**config.mk**
```make
export PLATFORM = ihp-sg13g2
export DESIGN_NAME = rr_sel4
export DESIGN_NICKNAME = d
export VERILOG_FILES = /design/src/rtl/rr_sel_pkg.sv /design/src/rtl/rr_pick4.sv /design/src/rtl/rr_sel4.sv
export SDC_FILE = /design/constraint.sdc
export NUM_CORES = 1
export LEC_CHECK = 0
export BUFFER_PORTS_ARGS = -buffer_cell sg13g2_buf_2
export CORE_MARGIN = 30
export CORE_UTILIZATION = 47
export DETAILED_ROUTE_END_ITERATION = 6
export GPL_ROUTABILITY_DRIVEN = 0
export PLACE_DENSITY = 0.83
export SKIP_CTS_REPAIR_TIMING = 1
export SYNTH_ARGS = -nofsm -noshare
export SYNTH_HDL_FRONTEND = slang
export SYNTH_SLANG_ARGS = --single-unit
```
**constraint.sdc**
```tcl
create_clock -name clk -period 1.1 [get_ports clk]
set_input_delay 0.11 -clock clk [delete_from_list [all_inputs] [get_ports clk]]
set_output_delay 0.11 -clock clk [all_outputs]
set_load 0.05 [all_outputs]
```
**src/rtl/rr_sel_pkg.sv**
```systemverilog
// Shared constants and types for the round-robin mux-select arbiter.
package rr_sel_pkg;
  localparam int NCH       = 4;
  localparam int DWELL_MIN = 1;
  localparam int DWELL_MAX = 15;
  localparam int DW_W      = 4;

  typedef enum logic {
    ST_IDLE  = 1'b0,
    ST_GRANT = 1'b1
  } st_e;

  function automatic logic [NCH-1:0] onehot4(input logic [1:0] idx);
    return 4'b0001 << idx;
  endfunction
endpackage

```
**src/rtl/rr_pick4.sv**
```systemverilog
// Combinational round-robin picker: first requester searching upward from last+1.
module rr_pick4
  import rr_sel_pkg::*;
(
  input  logic [NCH-1:0] req,
  input  logic [1:0]     last,
  output logic [1:0]     idx,
  output logic           any
);
  logic [1:0] ch;

  // Walk the search order backwards so the earliest requester wins the last write.
  always_comb begin
    idx = '0;
    ch  = '0;
    any = |req;
    for (int i = NCH - 1; i >= 0; i--) begin
      ch = last + 2'(i + 1);
      if (req[ch]) idx = ch;
    end
  end
endmodule

```
**src/rtl/rr_sel4.sv**
```systemverilog
// Round-robin select generator for a 4:1 mux: grant, dwell, then ready/valid offer.
module rr_sel4
  import rr_sel_pkg::*;
#(
  parameter int DWELL = 2,
  parameter int CNT_W = 8
) (
  input  logic             clk,
  input  logic             rst_n,
  input  logic [NCH-1:0]   req,
  input  logic             out_ready,
  output logic [1:0]       sel,
  output logic [NCH-1:0]   grant,
  output logic             out_valid,
  output logic             busy,
  output logic [CNT_W-1:0] xfer_cnt,
  output st_e              state
);
  // Handshake: a transfer completes at a rising edge where out_valid && out_ready.
  localparam logic [DW_W-1:0] DWELL_LAST = DW_W'(DWELL - 1);

  if (DWELL < DWELL_MIN || DWELL > DWELL_MAX) begin : g_dwell_range
    $error("rr_sel4: DWELL must be within 1..15");
  end

  logic [1:0]      last;
  logic [DW_W-1:0] dwell_cnt;
  logic [1:0]      pick_idx;
  logic            pick_any;
  logic            hs;

  rr_pick4 u_pick (
    .req  (req),
    .last (last),
    .idx  (pick_idx),
    .any  (pick_any)
  );

  assign out_valid = (state == ST_GRANT) && (dwell_cnt == DWELL_LAST);
  assign busy      = (state == ST_GRANT);
  assign hs        = out_valid && out_ready;

  always_ff @(posedge clk or negedge rst_n) begin
    if (!rst_n) begin
      state     <= ST_IDLE;
      sel       <= '0;
      grant     <= '0;
      last      <= 2'd3;
      dwell_cnt <= '0;
      xfer_cnt  <= '0;
    end else begin
      case (state)
        ST_IDLE: begin
          if (pick_any) begin
            sel       <= pick_idx;
            grant     <= onehot4(pick_idx);
            dwell_cnt <= '0;
            state     <= ST_GRANT;
          end
        end
        ST_GRANT: begin
          // A handshake takes priority over a simultaneous request drop.
          if (hs) begin
            last     <= sel;
            grant    <= '0;
            xfer_cnt <= xfer_cnt + CNT_W'(1);
            state    <= ST_IDLE;
          end else if (!req[sel]) begin
            last  <= sel;
            grant <= '0;
            state <= ST_IDLE;
          end else if (dwell_cnt != DWELL_LAST) begin
            dwell_cnt <= dwell_cnt + DW_W'(1);
          end
        end
        default: state <= ST_IDLE;
      endcase
    end
  end
endmodule

```
**ihp-sg13g2_excerpts/config.mk**
```make
# Some lines of ihp-sg13g2/config.mk
# The design's config.mk overrides what is set with ?=.
export DONT_USE_CELLS += \
sg13g2_lgcp_1 \
sg13g2_sighold \
sg13g2_slgcp_1 \
sg13g2_dfrbp_2
export IO_PLACER_V ?= Metal2
export IO_PLACER_H ?= Metal3
export CORE_MARGIN ?= 17.5
export PLACE_DENSITY ?= 0.65
export MIN_ROUTING_LAYER    ?= Metal2
export MAX_ROUTING_LAYER    ?= Metal5
```
**ihp-sg13g2_excerpts/tech.lef**
```lef
# Some lines of ihp-sg13g2/lef/sg13g2_tech.lef
LAYER Metal1
  TYPE ROUTING ;
  DIRECTION HORIZONTAL ;
  PITCH 0.42 ;
  WIDTH 0.16 ;
END Metal1
LAYER Metal2
  TYPE ROUTING ;
  DIRECTION VERTICAL ;
  PITCH 0.48 ;
  WIDTH 0.20 ;
END Metal2
LAYER Metal3
  TYPE ROUTING ;
  DIRECTION HORIZONTAL ;
  PITCH 0.42 ;
  WIDTH 0.20 ;
END Metal3
LAYER Metal4
  TYPE ROUTING ;
  DIRECTION VERTICAL ;
  PITCH 0.48 ;
  WIDTH 0.20 ;
END Metal4
LAYER Metal5
  TYPE ROUTING ;
  DIRECTION HORIZONTAL ;
  PITCH 0.42 ;
  WIDTH 0.20 ;
END Metal5
# Some lines of ihp-sg13g2/lef/sg13g2_stdcell.lef
SITE CoreSite
  CLASS CORE ;
  SIZE 0.48 BY 3.78 ;
END CoreSite
```
**ihp-sg13g2_excerpts/setRC.tcl**
```tcl
# Some lines of ihp-sg13g2/setRC.tcl
# kohm/um and pF/um, for estimates until the routed wires are extracted.
set_layer_rc -layer Metal2 -resistance 2.53519E-03 -capacitance 1.69121E-04
set_layer_rc -layer Metal3 -resistance 1.54329E-03 -capacitance 1.82832E-04
set_layer_rc -layer Metal4 -resistance 6.31424E-04 -capacitance 1.66454E-04
set_layer_rc -layer Metal5 -resistance 6.84051E-04 -capacitance 8.57431E-05
set_wire_rc -signal -resistance 2.07259E-03 -capacitance 1.73072E-04
set_wire_rc -clock -resistance 2.48603E-03 -capacitance 1.44812E-04
```
**ihp-sg13g2_excerpts/cells.lib**
```liberty
/* Parts of the Liberty data used for synthesis and timing (excerpt, values as in the source). It
   holds, for a selection of cell families, the type with the most total area after synthesis of run
   1. It also covers part of the worst setup path after synthesis of run 1. Delay tables are given
   for some arcs of that path. Further tables are examples, with their first few index points only.
   Everything else is left out. */
/* ihp-sg13g2/lib/sg13g2_stdcell_typ_1p20V_25C.lib */
library (sg13g2_stdcell_typ_1p20V_25C) {
  delay_model : table_lookup;
  capacitive_load_unit (1,pf);
  leakage_power_unit : "1pW";
  time_unit : "1ns";
  voltage_unit : "1V";
  input_threshold_pct_fall : 50;
  input_threshold_pct_rise : 50;
  nom_temperature : 25;
  nom_voltage : 1.2;
  output_threshold_pct_fall : 50;
  output_threshold_pct_rise : 50;
  slew_lower_threshold_pct_fall : 20;
  slew_lower_threshold_pct_rise : 20;
  slew_upper_threshold_pct_fall : 80;
  slew_upper_threshold_pct_rise : 80;
  operating_conditions (sg13g2_stdcell_typ_1p20V_25C) {
    process : 1;
    temperature : 25;
    voltage : 1.2;
  }
  power_lut_template (POWER_7x7ds1) {
    variable_1 : input_transition_time;
    variable_2 : total_output_net_capacitance;
  }
  lu_table_template (TIMING_DELAY_7x7ds1) {
    variable_1 : input_net_transition;
    variable_2 : total_output_net_capacitance;
  }
  power_lut_template (passive_POWER_7x1ds1) {
    variable_1 : input_transition_time;
  }
  cell (sg13g2_buf_8) {
    area : 23.5872;
    pin (X) {
      direction : "output";
      function : "A";
      timing () {
        related_pin : "A";
        timing_sense : positive_unate;
        timing_type : combinational;
        cell_rise (TIMING_DELAY_7x7ds1) {
          index_1 ("0.0186, 0.0966, 0.174, 0.3294, 0.6408, 1.263, 2.5074");
          index_2 ("0.001, 0.1872, 0.312, 0.5184, 0.864, 1.44, 2.4");
          values ( \
            "0.0558704, 0.128711, 0.172578, 0.244419, 0.365035, 0.565099, 0.898737", \
            "0.0936785, 0.167695, 0.211413, 0.283443, 0.403843, 0.604508, 0.938082", \
            "0.118276, 0.194256, 0.23788, 0.309986, 0.430223, 0.630608, 0.964049", \
            "0.153844, 0.234287, 0.277558, 0.348997, 0.468887, 0.668695, 1.00243", \
            "0.202884, 0.292883, 0.335451, 0.406911, 0.526009, 0.725633, 1.05896", \
            "0.269509, 0.377137, 0.419155, 0.489546, 0.608051, 0.806617, 1.13888", \
            "0.359444, 0.487487, 0.536873, 0.606497, 0.725066, 0.923544, 1.25452" \
          );
        }
      }
    }
    pin (A) {
      direction : "input";
      capacitance : 0.00856578;
    }
  }
  cell (sg13g2_dfrbpq_1) {
    area : 48.9888;
    cell_leakage_power : 510.516;
    pin (Q) {
      direction : "output";
      function : "IQ";
    }
    pin (CLK) {
      direction : "input";
      capacitance : 0.00276968;
      internal_power () {
        rise_power (passive_POWER_7x1ds1) {
          index_1 ("0.0186, 0.0966");
          values ( \
            "0.0110468, 0.0106605" \
          );
        }
      }
    }
    pin (D) {
      direction : "input";
      capacitance : 0.00141962;
    }
    pin (RESET_B) {
      direction : "input";
      capacitance : 0.00508666;
    }
    ff (IQ,IQN) {
      clear : "RESET_B'";
      clocked_on : "CLK";
      next_state : "D";
    }
  }
  cell (sg13g2_nand2_1) {
    area : 7.2576;
    cell_leakage_power : 81.2456;
    pin (Y) {
      direction : "output";
      function : "!(A*B)";
    }
    pin (A) {
      direction : "input";
      capacitance : 0.00288593;
    }
    pin (B) {
      direction : "input";
      capacitance : 0.00297812;
    }
  }
  cell (sg13g2_nand4_1) {
    area : 10.8864;
    pin (Y) {
      direction : "output";
      function : "!(A*B*C*D)";
      timing () {
        related_pin : "C";
        timing_sense : negative_unate;
        timing_type : combinational;
        cell_fall (TIMING_DELAY_7x7ds1) {
          index_1 ("0.0186, 0.0966, 0.174, 0.3294, 0.6408, 1.263, 2.5074");
          index_2 ("0.001, 0.0234, 0.039, 0.0648, 0.108, 0.18, 0.3");
          values ( \
            "0.0791897, 0.257114, 0.379621, 0.581898, 0.920276, 1.48483, 2.42468", \
            "0.10484, 0.287102, 0.410026, 0.612881, 0.951772, 1.51633, 2.45636", \
            "0.122763, 0.31317, 0.436788, 0.639716, 0.978718, 1.5433, 2.48382", \
            "0.149237, 0.359991, 0.487556, 0.692292, 1.03187, 1.59691, 2.53813", \
            "0.184844, 0.43981, 0.57861, 0.793643, 1.13878, 1.70466, 2.64554", \
            "0.231357, 0.56474, 0.728882, 0.968928, 1.3381, 1.91894, 2.86522", \
            "0.305536, 0.750595, 0.96008, 1.24848, 1.67121, 2.30329, 3.28792" \
          );
        }
      }
    }
    pin (A) {
      direction : "input";
      capacitance : 0.00287103;
    }
    pin (B) {
      direction : "input";
      capacitance : 0.00301034;
    }
    pin (C) {
      direction : "input";
      capacitance : 0.00302907;
    }
    pin (D) {
      direction : "input";
      capacitance : 0.00299934;
    }
  }
  cell (sg13g2_o21ai_1) {
    area : 9.072;
    cell_leakage_power : 126.64;
    pin (Y) {
      direction : "output";
      function : "!((A1+A2)*B1)";
      internal_power () {
        related_pin : "B1";
        rise_power (POWER_7x7ds1) {
          index_1 ("0.0186, 0.0966, 0.174");
          index_2 ("0.001, 0.0234");
          values ( \
            "0.00172614, 0.00224959", \
            "0.00156982, 0.00200902", \
            "0.00172095, 0.00186158" \
          );
        }
      }
    }
    pin (A1) {
      direction : "input";
      capacitance : 0.00337155;
    }
    pin (A2) {
      direction : "input";
      capacitance : 0.0033406;
    }
    pin (B1) {
      direction : "input";
      capacitance : 0.00320963;
    }
  }
}
```
# [Cells and area after synthesis of run 1, for the excerpt's cell types]
[synth_cells_by_type] lib_cell="dfrbpq_1" n=21 area_um2=1028.8
[synth_cells_by_type] lib_cell="o21ai_1" n=18 area_um2=163.3
[synth_cells_by_type] lib_cell="nand2_1" n=13 area_um2=94.3
[synth_cells_by_type] lib_cell="buf_8" n=2 area_um2=47.2
[synth_cells_by_type] lib_cell="nand4_1" n=2 area_um2=21.8
[synth_cells_by_type] lib_cell="types not in the excerpt (21)" n=54 area_um2=562.3
[synth_cells_by_type] lib_cell="total" n=110 area_um2=1917.7

# [Worst setup path after synthesis of run 1, arc by arc]
# OpenSTA, ideal clock, no wires.
[synth_launch] kind="register -> register" launch_clock_arrival_ns=0.0000
[synth_arcs] lib_cell="dfrbpq_1" pins="CLK->Q" edges="rise->rise" input_slew_ns=0.0000 fanout=7 load_cap_pF=0.0213 arc_delay_ns=0.2064 out_arrival_ns=0.2064
[synth_arcs] lib_cell="nor2b_2" pins="B_N->Y" edges="rise->rise" input_slew_ns=0.0952 fanout=3 load_cap_pF=0.0082 arc_delay_ns=0.1372 out_arrival_ns=0.3436
[synth_arcs] lib_cell="and4_1" pins="D->X" edges="rise->rise" input_slew_ns=0.0590 fanout=1 load_cap_pF=0.0087 arc_delay_ns=0.1827 out_arrival_ns=0.5263
[synth_arcs] lib_cell="buf_8" pins="A->X" edges="rise->rise" input_slew_ns=0.0650 fanout=6 load_cap_pF=0.0214 arc_delay_ns=0.0864 out_arrival_ns=0.6128
[synth_arcs] lib_cell="and3_1" pins="C->X" edges="rise->rise" input_slew_ns=0.0263 fanout=1 load_cap_pF=0.0087 arc_delay_ns=0.1318 out_arrival_ns=0.7445
[synth_arcs] lib_cell="buf_8" pins="A->X" edges="rise->rise" input_slew_ns=0.0597 fanout=6 load_cap_pF=0.0206 arc_delay_ns=0.0835 out_arrival_ns=0.8281
[synth_arcs] lib_cell="nand4_1" pins="C->Y" edges="rise->fall" input_slew_ns=0.0257 fanout=1 load_cap_pF=0.0051 arc_delay_ns=0.1139 out_arrival_ns=0.9420
[synth_arcs] lib_cell="xnor2_1" pins="B->Y" edges="fall->fall" input_slew_ns=0.1299 fanout=1 load_cap_pF=0.0014 arc_delay_ns=0.1147 out_arrival_ns=1.0567
[synth_path_end] t_arrival_ns=1.0567 required_ns=0.9703 path_slack_ns=-0.0863

==> results.json, run 1 <==
{
  "holdCritPathClass": "in2async",
  "critPathRequiredTime_ns": 1.17,
  "cts_tree": "done",
  "pins_over_their_fanout_limit": 0,
  "post_layout_minimum_cycle_time_ns": 1.044,
  "leakagePower_uw": 0.1157,
  "tightest_slew_ns": 0.2810,
  "clk_pin_slew_worst_paths_ns": 0.06,
  "status": "completed",
  "synth-seq-cells": 21,
  "initial_utilization_pct": 50.05,
  "drt-total-wl_um": 3544,
  "cts_inserted_buffers": 5,
  "synth_top_flop_cell": "sg13g2_dfrbpq_1",
  "setup.worst_path.class": "reg2reg",
  "crit_path_max_fanout": 6,
  "final-seq-area_mm2": 0.001036,
  "dr.pass1.iters": 4,
  "die_area_mm2": 0.01535,
  "setup_violations": 0,
  "final_min_period_over_clock_period_pct": 94.93,
  "die_height_um": 123.9,
  "final_core_utilization_pct": 57.48,
  "design.portCount": 24,
  "drt-vias-per-instance": 5.986,
  "grt_overflow_total": 0,
  "synth.distinct_cells": 26,
  "clock_path_buffers": 2,
  "synth.top_cells.by_area": "sg13g2_dfrbpq_1 (54%), sg13g2_o21ai_1 (8.5%), sg13g2_nand2_1 (4.9%), sg13g2_xnor2_1 (4.5%), sg13g2_inv_1 (2.6%)",
  "htree_levels": 2,
  "drt_iter0_markers": 41,
  "cp.arrival_ns": 1.12,
  "endpoint_kind": "register",
  "die_x_um": 123.9,
  "maxSlewHeadroom_pct": 88.79,
  "fin_worst_skew_ns": 0.003081,
  "cts_root_buffer": "sg13g2_buf_2",
  "multi_input_comb_area_um2": 780.2,
  "fp.coreArea_mm2": 0.003832,
  "synth_area_per_cell_um2": 17.43,
  "irDropWorstVdd_uv": 3886,
  "max_freq_mhz": 957.7,
  "antenna_found_initial": 0,
  "dr_total_vias": 874,
  "portBuffers": 23,
  "syn-num-nets": 117,
  "antenna-diode-count": 0,
  "ant_nets": 0,
  "vias_in_the_first_global_route": 849,
  "maximum_number_of_pins_on_one_net_before_global_route_repair": 9,
  "final_nets": 152,
  "max_cap_viol_count": 0,
  "critPathLaunchType": "register",
  "n_fill_cell": 201,
  "globalRouteTotalUtil_pct": 3.125,
  "power-per-cell-area_mw_per_mm2": 1294,
  "grt_pass1_wl_um": 5443,
  "tap_cells": 0,
  "placement_rows": 16,
  "yosys.area.top_type_share_pct": 53.65,
  "synthDominantAreaCellType": "sg13g2_dfrbpq_1",
  "final-max-slew-violation-count": 0,
  "netlist_instances": 110,
  "drt-wirelength-per-cell_um": 24.27,
  "cts_sinks": 21,
  "clk_latency_ns": 0.19,
  "instances_no_fill": 146,
  "grt_setup_unrepaired": "yes",
  "syn_to_final_growth_pct": 14.85,
  "final_hold_viol_count": 0,
  "synth_seq_area_share_pct": 53.65,
  "placed_cells": 137,
  "drcViolationCount": 0,
  "dp_hpwl_um": 2948,
  "yosysWarningCount": 1,
  "syn-cell-area_mm2": 0.001918,
  "post_route_cells_drive_above_1_share_pct": 25.34
}
-- cells in the mapped netlist, types with 3 or more instances --
cell type / count
sg13g2_nand3_1: 4
sg13g2_dfrbpq_1: 21
sg13g2_nor2_1: 4
sg13g2_nand2b_1: 3
sg13g2_a21oi_1: 3
sg13g2_and2_1: 3
sg13g2_inv_1: 9
sg13g2_xnor2_1: 6
sg13g2_o21ai_1: 18
sg13g2_nand2_1: 13
sg13g2_a22oi_1: 4
-- report_power, final --
part           switching (µW)  internal, µW  total (µW)
clock                     160          99.0         259
sequential                154          1380        1530
combinational             706           356        1060
total                    1020          1830        2850
-- metal layers --
metal   vias up  GRT usage, %  wire length [µm]
Metal2      393         7.908              1857
Metal1      458             -                 -
Metal5        -             0                 0
Metal4        0             0               102
Metal3       23         4.930              1584
-- area by class of cell --
| cell class | count | area share (%) |
|---|---|---|
| Sequential cell | 21 | 47.03 |
| Multi-Input combinational cell | 76 | 35.42 |
| Timing Repair Buffer | 32 | 12.52 |
| Inverter | 9 | 2.224 |
| Clock buffer | 5 | 2.059 |
| Clock inverter | 3 | 0.7414 |
-- cell families (layout without fill, tap and decap cells) --
kind of cell | Yosys count | in the layout | share of synthesized area [%]
compound gates | 26 | 26 | 12.86
xor+xnor | 8 | 8 | 6.055
buf+inv | 13 | 49 | 5.772
flops | 21 | 21 | 53.65
mux | 2 | 2 | 2.933
simple gates | 40 | 40 | 18.73
-- state kept, by name, summed over array words and instances, names as in the netlist --
| signal | flops |
|---|---|
| busy | 1 |
| xfer_cnt | 8 |
| grant | 4 |
| dwell_cnt | 4 |
| last | 2 |
| sel | 2 |
-- path summary, 6_finish.rpt --
check	cells after the start	start	to	slack, ns
setup / recovery	5	dwell_cnt[0]	xfer_cnt[7]	0.06
hold / removal	1	rst_n	dwell_cnt[1]	0.16
setup reg to reg	5	dwell_cnt[0]	xfer_cnt[7]	0.06
hold reg to reg	2	grant[0]	grant[0]	0.29
max in group asynchronous	2	rst_n	xfer_cnt[7]	0.67
min in group clk	3	req[2]	grant[0]	0.27
-- cell usage in the layout (no fill, tap or decap), types with 2 or more instances in the layout --
cell / count
sg13g2_inv_1: 12
sg13g2_dfrbpq_2: 4
sg13g2_o21ai_1: 18
sg13g2_nand4_1: 2
sg13g2_xor2_1: 2
sg13g2_buf_1: 8
sg13g2_nor2b_1: 2
sg13g2_nand3_1: 4
sg13g2_a22oi_1: 4
sg13g2_dfrbpq_1: 17
sg13g2_nand2_1: 13
sg13g2_buf_2: 29
sg13g2_nor2_1: 4
sg13g2_nand2b_1: 3
sg13g2_and2_1: 2
sg13g2_a21oi_1: 3
sg13g2_xnor2_1: 6
sg13g2_or2_1: 2
-- stage by stage --
step | instance area [µm²] | hold WS (ns) | setup slack (ns) | setup TNS, ns | power (µW)
finish | 2203 | 0.1597 | 0.05580 | 0 | 2850
global route | 2203 | 0.1431 | -0.01136 | -0.01651 | 2982
CTS | 2192 | 0.1545 | -0.003507 | -0.003507 | 2862
detailed placement | 2130 | 0.2772 | 0.008118 | 0 | 2616
global placement | 2130 | 0.2697 | 0.09075 | 0 | 2575
floorplan | 1923 | 0.2070 | -0.03876 | -0.06820 | 2289
-- worst max-delay path, cell delays in order, from the launching register on --
cell,delay [ns]
sg13g2_dfrbpq_2,0.20
sg13g2_nor2b_2,0.12
sg13g2_and4_1,0.17
sg13g2_and3_2,0.18
sg13g2_nand4_1,0.13
sg13g2_xnor2_1,0.12
Power figures use the tool's default switching activity.
==> run 2: changes to the inputs <==
--- a/config.mk
+++ b/config.mk
@@ -7,10 +7,10 @@
 export LEC_CHECK = 0
 export BUFFER_PORTS_ARGS = -buffer_cell sg13g2_buf_2
 export CORE_MARGIN = 30
-export CORE_UTILIZATION = 47
+export CORE_UTILIZATION = 48
 export DETAILED_ROUTE_END_ITERATION = 6
 export GPL_ROUTABILITY_DRIVEN = 0
-export PLACE_DENSITY = 0.83
+export PLACE_DENSITY = 0.75
 export SKIP_CTS_REPAIR_TIMING = 1
 export SYNTH_ARGS = -nofsm -noshare
 export SYNTH_HDL_FRONTEND = slang
==> run 2 against run 1 <==
Compared with the run above:
- cell area is 0.66% higher
- largest cell class unchanged
- core utilization up 0.82 points
- final cell count grew 1.4%
- setup slack better by 0.0035 ns
- hold slack got worse by 0.047 ns
- die area is 1.1% lower
- sequential share of layout area fell by 0.39 points
- clock skew increased by 0.0054 ns
- first-iteration DRC count is 93% higher
- via count increased by 0.34%
==> results.json, run 2 (synthesis results as in run 1) <==
{
  "drt-wirelength-per-cell_um": 23.95,
  "clock_path_buffers": 2,
  "max_freq_mhz": 960.9,
  "tap_cells": 0,
  "dr.pass1.iters": 4,
  "layout_commonest_cell": "sg13g2_buf_2",
  "switching_share_pct": 35.69,
  "grt_overflow_total": 0,
  "die_area_mm2": 0.01518,
  "final_hold_viol_count": 0,
  "setup.worst_path.class": "reg2reg",
  "share_clk_of_total_power_pct": 9.3,
  "power-per-cell-area_mw_per_mm2": 1282,
  "critical-path-max-stage-delay_ns": 0.20,
  "largest_register_ff_count": 8,
  "critPathRequiredTime_ns": 1.18,
  "cts_root_buffer": "sg13g2_buf_2",
  "post_layout_minimum_cycle_time_ns": 1.041,
  "max_cap_viol_count": 0,
  "maximum_number_of_pins_on_one_net_before_global_route_repair": 9,
  "reg.largest.list": "xfer_cnt x8, dwell_cnt x4, grant x4",
  "endpoint_kind": "register",
  "fin_area_mm2": 0.002217,
  "die_height_um": 123.2,
  "clk_latency_ns": 0.19,
  "timing.critical_path.from": "dwell_cnt[0]",
  "vias_in_the_first_global_route": 856,
  "die_x_um": 123.2,
  "clk_pin_slew_worst_paths_ns": 0.07,
  "most-common-layout-cells": "sg13g2_buf_2 (29), sg13g2_o21ai_1 (18), sg13g2_dfrbpq_1 (18)",
  "pre_cts_slack_ns": 0.02773,
  "totalPowerFinal_uw": 2842,
  "switchingPower_uw": 1014,
  "crit_path_max_fanout": 6,
  "cts_sinks": 21,
  "reg2reg_from": "dwell_cnt[0]",
  "cp.arrival_ns": 1.12,
  "antenna-diode-count": 0,
  "post_route_cells_drive_above_1_share_pct": 24.32,
  "placement_rows": 16,
  "final_core_utilization_pct": 58.30,
  "n_fill_cell": 212,
  "tightest_slew_ns": 0.2733,
  "grt_pass1_wl_um": 5493,
  "slowest_stage": "sg13g2_dfrbpq_2",
  "portBuffers": 23,
  "leakagePower_uw": 0.1088,
  "setup-tns-final_ns": 0,
  "irDropWorstVdd_uv": 14760,
  "holdCritPathClass": "in2async",
  "r2r-end": "xfer_cnt[7]",
  "syn_to_final_growth_pct": 15.61,
  "dr_total_vias": 877,
  "status": "completed",
  "top_register": "xfer_cnt",
  "initial_utilization_pct": 50.43,
  "setup_violations": 0,
  "setup_ws_ns": 0.05928,
  "cts_inserted_buffers": 5,
  "reg2regPathDepth": 5,
  "final-max-slew-violation-count": 0,
  "fin_worst_skew_ns": 0.008507,
  "share_seq_of_total_power_pct": 53.4,
  "drt_iter0_markers": 79,
  "worst_reg_to_reg_setup_slack_ns": 0.06,
  "drcViolationCount": 0,
  "final_min_period_over_clock_period_pct": 94.61,
  "htree_levels": 2,
  "final_nets": 154,
  "place_area_mm2": 0.002143,
  "drt-total-wl_um": 3545,
  "design.portCount": 24,
  "cp_cell_sequence": "nor2b_2 > and4_1 > and3_2 > nand4_1 > xnor2_1",
  "fp.coreArea_mm2": 0.003803,
  "cts_tree": "done",
  "dp_hpwl_um": 2847,
  "drt-vias-per-instance": 5.926,
  "pins_over_their_fanout_limit": 0,
  "antenna_found_initial": 0,
  "critPathLaunchType": "register",
  "pwr-share-comb_pct": 37.3,
  "ant_nets": 0,
  "p_int_uw": 1828,
  "globalRouteTotalUtil_pct": 3.236,
  "maxSlewHeadroom_pct": 89.10,
  "cp-endpoint": "xfer_cnt[7]"
}
run 2: final cells by class:
class / instances / area, µm² / share of cell area [%]
inverters: 9 / 48.99 / 2.209
flip-flops and latches: 21 / 1034 / 46.64
repair buffers: 34 / 290.3 / 13.09
clock inverters: 3 / 16.33 / 0.7365
clock buffers: 5 / 45.36 / 2.046
multi-input cells: 76 / 782.0 / 35.27
run 2: how the worst min path moves through the flow:
stage	startpoint	end	slack, ns	cells past startpoint
6_report	rst_n	xfer_cnt[2]	0.11	1
5_1_grt	rst_n	xfer_cnt[2]	0.09	1
4_1_cts	rst_n	xfer_cnt[2]	0.11	1
3_5_place_dp	grant[2]	grant[2]	0.28	2
3_3_place_gp	xfer_cnt[7]	xfer_cnt[7]	0.27	1
2_1_floorplan	rst_n	dwell_cnt[1]	0.21	0
run 2: routing by layer:
metal | vias to the layer above | global-route usage [%] | wire (µm)
Metal1 | 466 | - | -
Metal2 | 381 | 8.479 | 1878
Metal3 | 30 | 4.880 | 1504
Metal4 | 0 | 0 | 163
Metal5 | - | 0 | 0
run 2: worst max-delay path: cells and delay by family, from the launching register on:
kind	cells	cell delay (ns)
xor+xnor	1	0.12
flops	1	0.20
simple gates	4	0.62
run 2: power by group through the flow:
stage | combinational, µW | sequential, µW | clock [µW]
6_report | 1060 | 1520 | 264
5_1_grt | 1150 | 1530 | 300
4_1_cts | 1060 | 1520 | 273
3_5_place_dp | 1050 | 1540 | 0
3_3_place_gp | 1040 | 1530 | 0
2_1_floorplan | 476 | 1810 | 0
run 2: through the flow:
| stage | cells | hold WS (ns) |
|---|---|---|
| after floorplan | 110 | 0.2070 |
| after global placement | 139 | 0.2713 |
| after detailed placement | 139 | 0.2761 |
| after CTS | 147 | 0.1072 |
| after global routing | 148 | 0.09168 |
| final | 148 | 0.1129 |
==> run 3: changes to the inputs <==
--- a/config.mk
+++ b/config.mk
@@ -7,11 +7,11 @@
 export LEC_CHECK = 0
 export BUFFER_PORTS_ARGS = -buffer_cell sg13g2_buf_2
 export CORE_MARGIN = 30
-export CORE_UTILIZATION = 48
+export CORE_UTILIZATION = 25
 export DETAILED_ROUTE_END_ITERATION = 6
 export GPL_ROUTABILITY_DRIVEN = 0
-export PLACE_DENSITY = 0.75
 export SKIP_CTS_REPAIR_TIMING = 1
 export SYNTH_ARGS = -nofsm -noshare
 export SYNTH_HDL_FRONTEND = slang
+export SYNTH_HIERARCHICAL = 1
 export SYNTH_SLANG_ARGS = --single-unit
==> run 3 against run 2 <==
Compared with the run above:
- non-clock buffer count is 3 lower
- synthesized cell count rose by 2.7%
- count of clock-buffer cells in the layout stayed put
- global-route usage down 0.80 points
- sequential share of layout area shrank 2.7 points
==> results.json, run 3 <==
{
  "synth.top_cells.by_area": "sg13g2_dfrbpq_1 (52%), sg13g2_a21oi_1 (5.0%), sg13g2_xnor2_1 (3.7%), sg13g2_nand2_1 (3.3%), sg13g2_o21ai_1 (3.2%)",
  "placement_rows": 23,
  "power-per-cell-area_mw_per_mm2": 1298,
  "setup.worst_path.class": "reg2out",
  "cell_class_contributing_the_biggest_share_of_worst_path_delay": "buffers and inverters",
  "clk_pin_slew_worst_paths_ns": 0.05,
  "fp.coreArea_mm2": 0.007720,
  "worst_reg_to_reg_setup_slack_ns": 0.09,
  "holdCritPathClass": "in2async",
  "yosysWarningCount": 4,
  "cts_sinks": 21,
  "cp.arrival_ns": 0.91,
  "endpoint_kind": "output pin",
  "die_x_um": 149.1,
  "yosys.area.top_type_share_pct": 51.78,
  "vias_in_the_first_global_route": 894,
  "cp-endpoint": "out_valid",
  "final_min_period_over_clock_period_pct": 92.79,
  "synth_seq_area_share_pct": 51.78,
  "clk_latency_ns": 0.19,
  "synth_area_per_cell_um2": 17.58,
  "dr.pass1.iters": 4,
  "reg2reg_from": "sel[0]",
  "cts_tree": "done",
  "top_cells_by_instance_count_after_synthesis": "sg13g2_dfrbpq_1 (21), sg13g2_a21oi_1 (11), sg13g2_nand2_1 (9), sg13g2_inv_1 (8), sg13g2_o21ai_1 (7)",
  "synthMostInstantiatedCell": "sg13g2_dfrbpq_1",
  "tap_cells": 0,
  "critPathRequiredTime_ns": 0.99,
  "syn_to_final_growth_pct": 18.17,
  "setup_violations": 0,
  "globalRouteTotalUtil_pct": 2.438,
  "largest_register_ff_count": 8,
  "place_area_mm2": 0.002239,
  "max_cap_viol_count": 0,
  "grt_pass1_wl_um": 5810,
  "dr_total_vias": 831,
  "setup-tns-final_ns": 0,
  "final_hold_viol_count": 0,
  "fin_worst_skew_ns": 0.006167,
  "portBuffers": 23,
  "leakagePower_uw": 0.3429,
  "reg2regPathDepth": 4,
  "r2r-end": "last[1]",
  "irDropWorstVdd_uv": 8253,
  "cts_root_buffer": "sg13g2_buf_4",
  "synth_top_flop_cell": "sg13g2_dfrbpq_1",
  "synth-seq-cells": 21,
  "die_height_um": 149.1,
  "final_core_utilization_pct": 30.41,
  "timing.critical_path.from": "dwell_cnt[1]",
  "slowest_stage": "sg13g2_nor4_2",
  "syn-cell-area_mm2": 0.001987,
  "maximum_number_of_pins_on_one_net_before_global_route_repair": 9,
  "synthDominantAreaCellType": "sg13g2_dfrbpq_1",
  "fin_area_mm2": 0.002348,
  "drt-wirelength-per-cell_um": 24.79,
  "grt_setup_unrepaired": "no",
  "drcViolationCount": 0,
  "critPathLaunchType": "register",
  "drt_iter0_markers": 18,
  "whs_ns": 0.1246,
  "tightest_slew_ns": 0.2226,
  "drt-vias-per-instance": 5.577,
  "die_area_mm2": 0.02224,
  "timing.critical_path.buf_inv": 2,
  "worstSetupPathDepth": 3,
  "ant_nets": 0,
  "dp_hpwl_um": 3011,
  "final-max-slew-violation-count": 0,
  "status": "completed",
  "netlist_instances": 113,
  "reg.largest.list": "xfer_cnt x8, dwell_cnt x4, grant x4",
  "clock_path_buffers": 2,
  "drt-total-wl_um": 3694,
  "design.portCount": 24,
  "maxSlewHeadroom_pct": 91.12,
  "pins_over_their_fanout_limit": 0,
  "antenna_found_initial": 0,
  "syn-num-nets": 120,
  "antenna-diode-count": 0,
  "critical-path-max-stage-delay_ns": 0.24,
  "crit_path_max_fanout": 5,
  "most-common-layout-cells": "sg13g2_buf_2 (22), sg13g2_dfrbpq_1 (19), sg13g2_a21oi_1 (11)",
  "final_nets": 155,
  "grt_overflow_total": 0,
  "initial_utilization_pct": 25.73,
  "cp_cell_sequence": "buf_1 > nor4_2 > buf_4",
  "synth.distinct_cells": 27,
  "max_freq_mhz": 979.7,
  "post_layout_minimum_cycle_time_ns": 1.021,
  "layout_commonest_cell": "sg13g2_buf_2",
  "htree_levels": 2,
  "top_register": "xfer_cnt",
  "cts_inserted_buffers": 5,
  "post_route_cells_drive_above_1_share_pct": 26.17
}
[run 3: kinds of logic (layout without fill, tap and decap cells)]
family	after synthesis	after routing	share of synthesized area, %
buf+inv	12	48	3.744
flops	21	21	51.78
simple gates	44	44	21.92
mux	4	4	4.658
compound gates	23	23	11.32
xor+xnor	9	9	6.575
[run 3: final cells by class]
cell class                      count  area, µm²
Inverter                            9      56.25
Multi-Input combinational cell     80      898.1
Clock buffer                        5      72.58
Fill cell                         534       5372
Timing Repair Buffer               31      272.2
Clock inverter                      3      16.33
Sequential cell                    21       1032
[run 3: routing by layer]
layer   GRT usage (%)  vias to the layer above  wire, µm
Metal1              -                      475         -
Metal2          5.083                      352      1766
Metal3          4.684                        4      1912
Metal4              0                        0        15
Metal5              0                        -         0
[run 3: where the power goes]
| part | switching (µW) | internal, µW |
|---|---|---|
| registers | 150 | 1390 |
| clock network | 180 | 176 |
| logic | 742 | 407 |
| total | 1070 | 1980 |
[run 3: worst min path at each step]
stage	from	slack, ns	depth (start not counted)	endpoint
after floorplan	rst_n	0.21	0	dwell_cnt[0]
after global placement	xfer_cnt[7]	0.28	1	xfer_cnt[7]
after detailed placement	xfer_cnt[7]	0.27	1	xfer_cnt[7]
after CTS	rst_n	0.12	1	grant[3]
after global routing	rst_n	0.13	1	grant[3]
final	rst_n	0.12	1	grant[3]
[run 3: per-stage QoR]
stage	total power [µW]	instances	setup WS (ns)
2_1_floorplan	2385	113	-0.01625
3_3_place_gp	2704	140	0.06573
3_5_place_dp	2718	140	0.03139
4_1_cts	3075	148	0.01391
5_1_grt	3225	149	0.002660
6_report	3048	149	0.07926
